==> src/rtl/regfile_sequencer.sv <==
`timescale 1ns/1ps
// Register-file command sequencer: runs bit-serial read (through an external
// serial ALU) and write phases against a 32x32 register file, one bit per cycle.
module regfile_sequencer (
    input  logic        clk,
    input  logic        rst,
    input  logic        start,
    output logic        ready,
    input  logic [1:0]  mode,
    input  logic [4:0]  rs1,
    input  logic [4:0]  rs2,
    input  logic [4:0]  rd,
    input  logic [31:0] wdata,
    input  logic        portA,
    input  logic        portB,
    input  logic        aluBit,
    output logic        aluEn,
    output logic        aluFirst,
    output logic [4:0]  regA_select,
    output logic [4:0]  regB_select,
    output logic [4:0]  bitPos,
    output logic        writeEn,
    output logic        data_in,
    output logic        done,
    output logic [31:0] rdata
);

    localparam logic [1:0] StIdle  = 2'd0;
    localparam logic [1:0] StRead  = 2'd1;
    localparam logic [1:0] StWrite = 2'd2;
    localparam logic [1:0] StDone  = 2'd3;

    localparam logic [1:0] ModeRr  = 2'b00;
    localparam logic [1:0] ModeRd  = 2'b01;
    localparam logic [1:0] ModeWr  = 2'b10;

    logic [1:0]  state_q, state_d;
    logic [1:0]  mode_q, mode_d;
    logic [4:0]  rs1_q, rs1_d;
    logic [4:0]  rs2_q, rs2_d;
    logic [4:0]  rd_q, rd_d;
    logic [4:0]  bit_pos_q, bit_pos_d;
    logic [31:0] buffer_q, buffer_d;

    logic [4:0]  sel_a_q, sel_a_d;
    logic [4:0]  sel_b_q, sel_b_d;
    logic        write_en_q, write_en_d;
    logic        data_in_q, data_in_d;
    logic        alu_en_q, alu_en_d;
    logic        alu_first_q, alu_first_d;
    logic        done_q, done_d;

    // Sequencing: command acceptance, per-bit capture and phase transitions.
    always_comb begin
        state_d   = state_q;
        mode_d    = mode_q;
        rs1_d     = rs1_q;
        rs2_d     = rs2_q;
        rd_d      = rd_q;
        bit_pos_d = bit_pos_q;
        buffer_d  = buffer_q;
        case (state_q)
            StIdle: begin
                if (start) begin
                    mode_d    = mode;
                    rs1_d     = rs1;
                    rs2_d     = rs2;
                    rd_d      = rd;
                    bit_pos_d = 5'd0;
                    case (mode)
                        ModeRr, ModeRd: state_d = StRead;
                        ModeWr: begin
                            buffer_d = wdata;
                            state_d  = (rd != 5'd0) ? StWrite : StDone;
                        end
                        default: state_d = StDone;
                    endcase
                end
            end
            StRead: begin
                // portA/aluBit are combinational on the current bitPos/selects.
                buffer_d[bit_pos_q] = (mode_q == ModeRr) ? aluBit : portA;
                if (bit_pos_q == 5'd31) begin
                    bit_pos_d = 5'd0;
                    state_d   = (mode_q == ModeRr && rd_q != 5'd0) ? StWrite : StDone;
                end else begin
                    bit_pos_d = bit_pos_q + 5'd1;
                end
            end
            StWrite: begin
                if (bit_pos_q == 5'd31) begin
                    bit_pos_d = 5'd0;
                    state_d   = StDone;
                end else begin
                    bit_pos_d = bit_pos_q + 5'd1;
                end
            end
            default: begin
                bit_pos_d = 5'd0;
                state_d   = StIdle;
            end
        endcase
    end

    // Register-file outputs decoded from the next state so they appear registered.
    always_comb begin
        sel_a_d     = 5'd0;
        sel_b_d     = 5'd0;
        write_en_d  = 1'b0;
        data_in_d   = 1'b0;
        alu_en_d    = 1'b0;
        alu_first_d = 1'b0;
        done_d      = 1'b0;
        case (state_d)
            StRead: begin
                sel_a_d     = rs1_d;
                sel_b_d     = rs2_d;
                alu_en_d    = 1'b1;
                alu_first_d = (bit_pos_d == 5'd0);
            end
            StWrite: begin
                sel_a_d    = rd_d;
                // r0 is never a write target, even if WRITE were reached with rd=0.
                write_en_d = (rd_d != 5'd0);
                data_in_d  = buffer_d[bit_pos_d];
            end
            StDone:  done_d = 1'b1;
            default: ;
        endcase
    end

    // State and output registers, cleared asynchronously.
    always_ff @(posedge clk or posedge rst) begin
        if (rst) begin
            state_q     <= StIdle;
            mode_q      <= 2'b00;
            rs1_q       <= 5'd0;
            rs2_q       <= 5'd0;
            rd_q        <= 5'd0;
            bit_pos_q   <= 5'd0;
            buffer_q    <= 32'd0;
            sel_a_q     <= 5'd0;
            sel_b_q     <= 5'd0;
            write_en_q  <= 1'b0;
            data_in_q   <= 1'b0;
            alu_en_q    <= 1'b0;
            alu_first_q <= 1'b0;
            done_q      <= 1'b0;
        end else begin
            state_q     <= state_d;
            mode_q      <= mode_d;
            rs1_q       <= rs1_d;
            rs2_q       <= rs2_d;
            rd_q        <= rd_d;
            bit_pos_q   <= bit_pos_d;
            buffer_q    <= buffer_d;
            sel_a_q     <= sel_a_d;
            sel_b_q     <= sel_b_d;
            write_en_q  <= write_en_d;
            data_in_q   <= data_in_d;
            alu_en_q    <= alu_en_d;
            alu_first_q <= alu_first_d;
            done_q      <= done_d;
        end
    end

    assign ready       = (state_q == StIdle);
    assign regA_select = sel_a_q;
    assign regB_select = sel_b_q;
    assign bitPos      = bit_pos_q;
    assign writeEn     = write_en_q;
    assign data_in     = data_in_q;
    assign aluEn       = alu_en_q;
    assign aluFirst    = alu_first_q;
    assign done        = done_q;
    assign rdata       = buffer_q;

endmodule

==> config.mk <==
export PLATFORM = asap7
export DESIGN_NAME = regfile_sequencer
export DESIGN_NICKNAME = d
export VERILOG_FILES = /design/src/rtl/regfile_sequencer.sv
export SDC_FILE = /design/constraint.sdc
export NUM_CORES = 1
export LEC_CHECK = 0
export BUFFER_PORTS_ARGS = -buffer_cell BUFx4_ASAP7_75t_R
export CAP_MARGIN = 20
export CORE_MARGIN = 1.2
export CORE_UTILIZATION = 46
export CORNER = TC
export CTS_CLUSTER_DIAMETER = 25
export DETAILED_ROUTE_END_ITERATION = 16
export PLACE_DENSITY_LB_ADDON = 0.05
export SYNTH_ARGS = -nofsm -noshare
export SYNTH_HDL_FRONTEND = slang
export SYNTH_SLANG_ARGS = --single-unit
export TNS_END_PERCENT = 20
==> constraint.sdc <==
# times in ps, capacitances in fF
create_clock -name clk -period 530 [get_ports clk]
set_clock_uncertainty 20 [all_clocks]
set_input_delay 53 -clock clk [delete_from_list [all_inputs] [get_ports clk]]
set_output_delay 53 -clock clk [all_outputs]
set_load 5 [all_outputs]
==> impl_metrics.csv, run 1 <==
group,metric,value,unit
status,status,"complete, no violations",
synth,synthXorXnorAreaFrac,0.00740,
floorplanning,die_w,14.3,µm
setup_path,worstReg2RegEnd,"regA_select[4]",
global_routing,grt_max_degree,46,
pwr,peakVddDrop,4360,µV
drt,avgRoutedWirePerCell,2.32,µm
global_routing,grt_pass1_vias,5010,
timing,worst_pin_slew,206,ps
floorplanning,rows,43,
pwr,powerDensity,14100,nW/µm²
pwr,p_int,0.622,mW
clock_network,clkLatencyLatePin,64,ps
setup_path,rr_worst_depth,8,
synth,yosys.area.top_type,"DFFASRHQNx1",
placed_design,hpwl,1260,µm
clock_network,clockBufferDepth,2,
timing,layout_min_cycle_time,437,ps
timing,tns,0,ps
drt,drtPass1Iterations,4,
layout,post-route-util,0.598,
synth,synth.avg_cell_area,0.139,µm²
synth,yosys-top-cells-count,"DFFASRHQNx1 (71), INVx1 (63), AND3x1 (38), AO21x1 (29), NOR2x1 (27)",
setup_path,crit_slowest_cell,"DFFASRHQNx1",
pwr,switchingPower,0.539,mW
pwr,p_clk_frac,0.098,
global_routing,grt_usage,0.102,
synth,synth_ff_type,"DFFASRHQNx1",
pwr,power_frac_seq,0.251,
pwr,switching_share,0.464,
synth,synth.distinct_cells,51,
layout,nets,706,
timing,timing.fmax,2290,MHz
drt,drt-total-wl,1720,µm
synth,synth_top_area_share,0.414,
synth,ys_seq_area_frac,0.414,
placed_design,dpl_worst_slack,101,ps
worst_hold_path,hold_path.startpoint,"wdata[7]",
floorplanning,die_area,204,µm²
setup_path,crit_buf_inv,1,
clock_network,cts_buffers,9,
clock_network,tritoncts,"done",
synth,synth_comb_area_leader,"compound AO/OA/AOI/OAI gates",
synth,synthCells,468,
timing,finalSetupViolCount,0,
setup_path,path_cells,"NOR2x2 > AND2x2 > AO21x1 > AO32x1 > AOI21x1 > INVx1 > AND3x1 > OR2x2",
pwr,pwr-share-comb,0.651,
global_routing,grt_pass1_wl,2650,µm
timing,rsz0062_at_grt,"no",
flow_run,max_cap_viol_count,0,
timing,report.final.slew_viol_count,0,
setup_path,cp-end-kind,"flop",
global_routing,grt_overflow_total,0,
setup_path,cp.required,570,ps
synth,ys_async_sr_fraction,1.00,
worst_hold_path,min_path_cells,2,
floorplanning,ios,108,
placed_design,gp_congestion,0.584,
clock_network,cts.sink_count,71,
synth,synth_compound_area_frac,0.237,
timing,maxSlewHeadroom,0.357,
drt,drtIter0Drc,177,
setup_path,r2r_slack,93,ps
synth,yosys.area_share.simple,0.236,
setup_path,timing.rr.start,"bitPos[1]",
drt,drc,0,
timing,hold_ws,4.20,ps
setup_path,critical_path.max_stage_delay,110,ps
floorplanning,core_region_area,137,µm²
layout,antenna_cells,0,
pwr,p_leak,59.1,nW
worst_hold_path,hp-class,"in2reg",
clock_network,root_buffer,"BUFx4",
layout,layout-drive-gt1-share,0.352,
synth,synthTopCellsByArea,"DFFASRHQNx1 (41%), AND3x1 (5.1%), AO32x1 (4.7%)",
floorplanning,die_y,14.3,µm
clock_network,post-cts-setup-buffer-count,0,
synth,synth_warnings,1,
placed_design,portBuffers,106,
drt,postRouteAntennaNets,0,
clock_network,clkSlewWorstSetupHoldPaths,25,ps
setup_path,cp_max_fo,13,
drt,routed-via-count,5399,
timing,hold_violations,0,
drt,viasPerCell,7.28,
timing,period_share,0.824,
setup_path,critPathKind,"reg2reg",
worst_hold_path,hold_path_end,"rdata[7]",
setup_path,worst_setup_path_start_kind,"flop",
synth,synth.most_common_cell,"DFFASRHQNx1",
floorplanning,start_util,0.473,
clock_network,htreeDepth,3,
setup_path,crit_family,"simple AND/OR/NAND/NOR gates",
synth,synth_seq_cells,71,
layout,area_growth,26.3,%
setup_path,critPathArrivalTime,477,ps
synth,synthAdderAreaFrac,0,
synth,syn_area,65.0,µm²
timing,fin_ws,93.5,ps
-- metrics by stage --
| step | instance area [µm²] | total power, mW | std cells |
|---|---|---|---|
| 2_1_floorplan | 68.1 | 0.911 | 538 |
| 3_3_place_gp | 78.6 | 1.04 | 702 |
| 3_5_place_dp | 78.6 | 1.04 | 702 |
| 4_1_cts | 82.0 | 1.16 | 740 |
| 5_1_grt | 82.1 | 1.20 | 742 |
| 6_report | 82.1 | 1.16 | 742 |
-- cell families after synthesis --
family | after synthesis
simple gates | 163
xor+xnor | 3
buf+inv | 106
other cells | 1
flops | 71
compound gates | 124
-- registers in the layout, summed over array words and instances (netlist names) --
signal	flops
aluEn	1
aluFirst	1
bitPos	5
data_in	1
done	1
mode_q	2
rd_q	5
rdata	32
regA_select	5
regB_select	5
rs1_q	5
rs2_q	5
state_q	2
writeEn	1
-- cell usage in the layout, fill, tap and decap left out, types with 5 or more instances in the layout --
cell	n
NOR2x1	27
OR4x1	6
AO32x1	26
AND2x2	22
BUFx4	115
AND4x1	5
INVx1	62
BUFx2	24
TIEHIx1	71
DFFASRHQNx1	71
AOI21x1	14
AO221x1	18
AO211x2	6
NAND2x1	10
OR5x1	5
OR3x1	21
AND3x1	38
OA21x2	6
OR2x2	13
AO21x1	29
BUFx3	11
-- worst max path at each step --
| stage | startpoint | cells past startpoint | end |
|---|---|---|---|
| final | bitPos[1] | 8 | regA_select[4] |
| after global placement | bitPos[4] | 6 | data_in |
| after detailed placement | bitPos[4] | 6 | data_in |
| after global routing | bitPos[4] | 6 | data_in |
| after CTS | bitPos[4] | 6 | data_in |
| after floorplan | state_q[0] | 10 | data_in |
-- final cells by class --
cell class,count,area (µm²)
fill,780,55.2
multi-input combinational,290,31.2
sequential,71,26.9
timing repair buffer,141,13.5
tie,71,3.11
inverter,67,3.03
tap,86,2.51
clock buffer,11,1.30
clock inverter,5,0.481
-- layer usage --
metal,global-route usage,wire (µm),up-vias
M5,0.0336,67,0
M1,-,-,1958
M2,0.243,665,2953
M7,0,0,-
M6,0,0,0
M3,0.191,793,405
M4,0.0301,193,83
-- repair_timing --
| action | 4_1_cts | 5_1_grt |
|---|---|---|
| resized for setup | 0 | 0 |
| endpoints found under the hold margin | 22 | 2 |
| hold buffers | 22 | 2 |
-- power by group through the flow --
stage          logic [mW]  clock network, mW  registers (mW)
6_report            0.756              0.114           0.291
5_1_grt             0.787              0.120           0.295
4_1_cts             0.754              0.115           0.292
3_5_place_dp        0.749                  0           0.296
3_3_place_gp        0.745                  0           0.295
2_1_floorplan       0.626                  0           0.284
No activity file was read; power rests on OpenSTA's default activity.
==> run 2: changes to the inputs <==
- ABC_AREA: unset -> 1
- clock period: 530 -> 450 ps (I/O delays scaled with it)
==> run 2 against run 1 <==
  * Clock-buffer cell count decreased by 2
  * First-iteration DRC count decreased by 58%
  * Final area increased by 12%
  * Sequential share of layout area decreased by 3.6 points
  * Critical path depth increased by 4
  * Global-route usage decreased by 0.68 points
  * Clock power increased by 9.6%
  * Core utilization decreased by 0.69 points
  * Die area increased by 11%
==> impl_metrics.csv, run 2 <==
group,metric,value,unit
floorplanning,rows,46,
drt,wl_m4,139,µm
global_routing,grt_max_degree,72,
setup_path,cp.required,478,ps
placed_design,gp_congestion,0.577,
drt,m2_length,649,µm
flow_run,max_cap_viol_count,0,
synth,yosys.area.top_type,"DFFASRHQNx1",
timing,hold_violations,0,
timing,maxSlewHeadroom,0.567,
synth,synth.distinct_cells,32,
clock_network,cts.sink_count,71,
status,status,"complete, no violations",
setup_path,cp-end-kind,"flop",
setup_path,worst_setup_path_start_kind,"flop",
synth,synth_ff_type,"DFFASRHQNx1",
drt,avgRoutedWirePerCell,1.96,µm
clock_network,post-cts-setup-buffer-count,0,
floorplanning,core_region_area,156,µm²
drt,dr_wl_m3,856,µm
timing,report.final.slew_viol_count,0,
global_routing,grt_pass1_wl,2720,µm
drt,routed-via-count,5597,
placed_design,portBuffers,106,
pwr,powerDensity,15100,nW/µm²
setup_path,cp_max_fo,10,
synth,synthCells,580,
setup_path,crit_family,"simple AND/OR/NAND/NOR gates",
layout,final_common_cell,"BUFx4",
drt,postRouteAntennaNets,0,
clock_network,tritoncts,"done",
layout,final_cell_mix,"BUFx4 (115), INVx1 (86), OAI21x1 (84)",
floorplanning,die_area,226,µm²
drt,drc,0,
drt,viasPerCell,6.41,
timing,layout_min_cycle_time,411,ps
clock_network,htreeDepth,3,
layout,nets,831,
synth,ys_seq_area_frac,0.366,
setup_path,critPathKind,"reg2reg",
setup_path,critPathArrivalTime,439,ps
clock_network,clockBufferDepth,2,
floorplanning,die_y,15.0,µm
pwr,p_leak,69.6,nW
placed_design,dpl_worst_slack,43.0,ps
global_routing,grt_overflow_total,0,
synth,ys_async_sr_fraction,1.00,
placed_design,hpwl,1310,µm
drt,drt-total-wl,1720,µm
setup_path,crit_top_cell,"OAI21x1",
layout,area_growth,25.8,%
setup_path,path_cells,"INVx2 > NAND2x2 > NAND2x2 > OAI21x1 > INVx11 > NOR2x2 > OAI21x1 > NAND3x1 > NOR2x1 > OAI21x1 > OAI21x1 > NOR2x2",
timing,fin_ws,39.1,ps
synth,synthTopCellsByArea,"DFFASRHQNx1 (37%), OAI21x1 (13%), NOR2x1 (8.0%)",
synth,synth_top_area_share,0.366,
synth,synth_seq_cells,71,
global_routing,grt_pass1_vias,5425,
synth,synth_warnings,1,
floorplanning,die_w,15.0,µm
synth,syn_area,73.5,µm²
timing,finalSetupViolCount,0,
clock_network,cts_buffers,9,
synth,yosys-top-cells-count,"INVx1 (87), OAI21x1 (84), DFFASRHQNx1 (71), NOR2x1 (67), NAND2x1 (58)",
drt,drtPass1Iterations,4,
worst_hold_path,hp-class,"in2reg",
layout,layout-drive-gt1-share,0.320,
drt,drtIter0Drc,74,
synth,synth.most_common_cell,"INVx1",
clock_network,clkLatencyLatePin,66,ps
layout,antenna_cells,0,
layout,largest_register_ffs,32,
floorplanning,ios,108,
synth,synth.avg_cell_area,0.127,µm²
global_routing,grt_usage,0.0948,
timing,rsz0062_at_grt,"no",
setup_path,critical_path.max_stage_delay,87,ps
setup_path,crit_slowest_cell,"DFFASRHQNx1",
timing,worst_pin_slew,138,ps
floorplanning,start_util,0.470,
clock_network,root_buffer,"BUFx4",
timing,timing.fmax,2430,MHz
timing,tns,0,ps
pwr,peakVddDrop,5400,µV
setup_path,crit_buf_inv,2,
clock_network,clkSlewWorstSetupHoldPaths,28,ps
timing,period_share,0.913,
[run 2: metal layers]
layer  part of all wire  GRT usage
M2                 0.38      0.206
M3                 0.50      0.194
M4                0.081     0.0276
M5                0.040     0.0338
M6                    0          0
M7                    0          0
[run 2: per-stage QoR]
| step | util | power, mW | area, µm² | std cells | hold slack [ps] |
|---|---|---|---|---|---|
| after floorplan | - | 1.09 | 76.5 | 650 | 32.9 |
| after global placement | 0.569 | 1.27 | 89.0 | 835 | 45.1 |
| after detailed placement | 0.569 | 1.28 | 89.0 | 835 | 45.5 |
| after CTS | 0.587 | 1.40 | 91.8 | 865 | 0.163 |
| after global routing | 0.591 | 1.45 | 92.4 | 873 | 0.381 |
| final | 0.591 | 1.40 | 92.4 | 873 | 4.49 |
[run 2: cell type report]
class	count	area (µm²)
inverter	100	4.75
fill	885	63.9
clock inverter	7	0.889
multi-input combinational	385	39.6
tap	92	2.68
clock buffer	9	0.919
timing repair buffer	138	13.5
tie	71	3.11
sequential	71	26.9
[run 2: path summary, 6_finish.rpt]
kind                            startpoint              to  slack (ps)  cells past startpoint
min in group asynchronous              rst  regA_select[0]          14                      4
worst max register to register  state_q[1]         data_in          39                     12
max in group asynchronous              rst        rs2_q[1]         356                      4
worst min-delay path                rs1[1]        rs1_q[1]           4                      3
worst min register to register    rs2_q[1]        rs2_q[1]          45                      2
worst max-delay path            state_q[1]         data_in          39                     12
[run 2: cells by family after synthesis]
kind of cell,count (synthesis),synth area share
and+or+nand+nor,223,0.292
AOI/OAI and AO/OA,162,0.248
buffers and inverters,123,0.0933
DFF,71,0.366
other,1,0.000595
[run 2: what timing repair did]
item	CTS	global route
hold endpoints to repair	14	11
hold buffers	14	8
setup endpoints to repair	0	0
resized for setup	0	0
[run 2: report_power, final]
part	internal (mW)	switching (mW)
registers	0.279	0.0578
logic	0.345	0.589
clock network	0.0452	0.0797
[run 2: worst reg2reg max path, stage by stage, from the launching register on]
cell	delay, ps
DFFASRHQNx1	87
INVx2	23
NAND2x2	21
NAND2x2	20
OAI21x1	48
INVx11	24
NOR2x2	40
OAI21x1	25
NAND3x1	21
NOR2x1	21
OAI21x1	17
OAI21x1	15
NOR2x2	12
==> run 3: changes to the inputs <==
- PLACE_DENSITY: unset -> 0.72
- PLACE_DENSITY_LB_ADDON: 0.05 -> unset
==> run 3 against run 2 <==
  * First-iteration DRC count up 41%
  * Global-route usage down 0.097 points
  * Non-clock buffer count down 11
  * Via count down 1.7%
  * Final area down 1.2%
  * Core utilization down 0.69 points
  * Critical path type unchanged
  * Clock-buffer cell count up 1
  * Sequential cell count unchanged
  * Cell count down 1.3%
==> impl_metrics.csv, run 3 (synthesis gave the netlist of run 2 again) <==
group,metric,value,unit
clock_network,root_buffer,"BUFx4",
clock_network,clkSlewWorstSetupHoldPaths,25,ps
setup_path,critical_path.max_stage_delay,94,ps
timing,period_share,0.931,
layout,nets,820,
global_routing,grt_usage,0.0938,
clock_network,tritoncts,"done",
global_routing,grt_overflow_total,0,
layout,largest_register_ffs,32,
setup_path,crit_buf_inv,2,
clock_network,clkLatencyLatePin,64,ps
clock_network,htreeDepth,3,
setup_path,critPathArrivalTime,447,ps
global_routing,grt_pass1_wl,2730,µm
floorplanning,ios,108,
global_routing,grt_pass1_vias,5447,
drt,drc,0,
global_routing,grt_max_degree,72,
clock_network,post-cts-setup-buffer-count,0,
setup_path,path_cells,"INVx3 > NAND2x2 > NAND2x2 > OAI21x1 > BUFx3 > NOR2x2 > OAI21x1 > NAND3x1 > NOR2x1 > OAI21x1 > OAI21x1 > NOR2x2",
drt,drtIter0Drc,104,
timing,fin_ws,30.9,ps
timing,finalSetupViolCount,0,
clock_network,cts.sink_count,71,
pwr,p_leak,68.7,nW
drt,avgRoutedWirePerCell,1.95,µm
timing,worst_pin_slew,234,ps
floorplanning,core_region_area,156,µm²
floorplanning,die_area,226,µm²
timing,rsz0062_at_grt,"no",
timing,tns,0,ps
setup_path,crit_slowest_cell,"DFFASRHQNx1",
floorplanning,die_y,15.0,µm
floorplanning,rows,46,
placed_design,portBuffers,106,
drt,drt-total-wl,1680,µm
timing,hold_ws,3.99,ps
setup_path,cp_max_fo,9,
worst_hold_path,hp-class,"in2reg",
layout,post-route-util,0.584,
floorplanning,start_util,0.470,
clock_network,clockBufferDepth,2,
setup_path,crit_top_cell,"OAI21x1",
drt,routed-via-count,5503,
setup_path,r2r_slack,31,ps
status,status,"complete, no violations",
layout,layout-drive-gt1-share,0.310,
pwr,powerDensity,15200,nW/µm²
drt,viasPerCell,6.38,
placed_design,hpwl,1310,µm
flow_run,max_cap_viol_count,0,
layout,fillers,894,
layout,area_growth,24.3,%
pwr,peakVddDrop,4250,µV
drt,postRouteAntennaNets,0,
floorplanning,die_w,15.0,µm
clock_network,cts_buffers,9,
placed_design,dpl_worst_slack,35.0,ps
layout,antenna_cells,0,
layout,final_cell_mix,"BUFx4 (115), INVx1 (86), OAI21x1 (84)",
timing,layout_min_cycle_time,419,ps
placed_design,gp_congestion,0.585,
setup_path,crit_family,"simple AND/OR/NAND/NOR gates",
setup_path,worst_setup_path_start_kind,"flop",
layout,final_common_cell,"BUFx4",
clock_network,post_cts_resize_count,0,
timing,maxSlewHeadroom,0.270,
timing,hold_violations,0,
timing,report.final.slew_viol_count,0,
setup_path,cp.required,478,ps
drt,drtPass1Iterations,3,
timing,timing.fmax,2390,MHz
setup_path,cp-end-kind,"flop",
setup_path,critPathKind,"reg2reg",
[run 3: changes by cell type in the layout (fill, tap and decap cells not counted)]
| cell | previous run | this run |
|---|---|---|
| INVx5 | 4 | 1 |
| BUFx10 | 0 | 1 |
| INVx6 | 0 | 1 |
| CKINVDCx5p33 | 1 | 0 |
| BUFx2 | 22 | 11 |
| BUFx6f | 3 | 1 |
| INVx3 | 4 | 6 |
| BUFx3 | 7 | 9 |
[run 3: routing by layer]
metal / wire [µm] / vias up / share of wire / global-route usage
M1: - / 2130 / - / -
M2: 596 / 2981 / 0.36 / 0.199
M3: 845 / 321 / 0.50 / 0.196
M4: 160 / 71 / 0.095 / 0.0279
M5: 74 / 0 / 0.044 / 0.0334
M6: 0 / 0 / 0 / 0
M7: 0 / - / 0 / 0
[run 3: final timing paths]
| path | to | depth (start not counted) | startpoint |
|---|---|---|---|
| max in group asynchronous | rdata[10] | 3 | rst |
| max | data_in | 12 | state_q[0] |
| min | rd_q[3] | 4 | rd[3] |
| min reg2reg | rs2_q[4] | 2 | rs2_q[4] |
| max reg2reg | data_in | 12 | state_q[0] |
| min in group asynchronous | rdata[24] | 3 | rst |
[run 3: area by class of cell]
class	count	area [µm²]	area share
clock buffer	10	1.12	0.0123
clock inverter	6	0.525	0.00575
inverter	100	4.75	0.0521
multi-input combinational	385	39.6	0.434
sequential	71	26.9	0.295
tap	92	2.68	0.0294
tie	71	3.11	0.0340
timing repair buffer	127	12.6	0.137
[run 3: worst min-delay path: stages]
cell,delay [ps]
BUFx4,22
INVx1,8
OA21x2,19
INVx1,9
[run 3: repair_timing]
item	CTS	global route
endpoints found under the hold margin	11	0
hold buffers	11	0
endpoints found under the setup margin	0	0
[run 3: through the flow]
stage	total power [mW]	cell area, µm²	cells
after floorplan	1.09	76.5	650
after global placement	1.26	88.9	835
after detailed placement	1.27	88.9	835
after CTS	1.40	91.3	862
after global routing	1.45	91.3	862
final	1.39	91.3	862
[run 3: power breakdown]
| group | switching (mW) | internal [mW] | total, mW | leakage, nW |
|---|---|---|---|---|
| clock | 0.0748 | 0.0520 | 0.127 | 2.00 |
| sequential | 0.0586 | 0.280 | 0.338 | 11.6 |
| combinational | 0.584 | 0.343 | 0.927 | 55.1 |
| total | 0.717 | 0.674 | 1.39 | 68.7 |
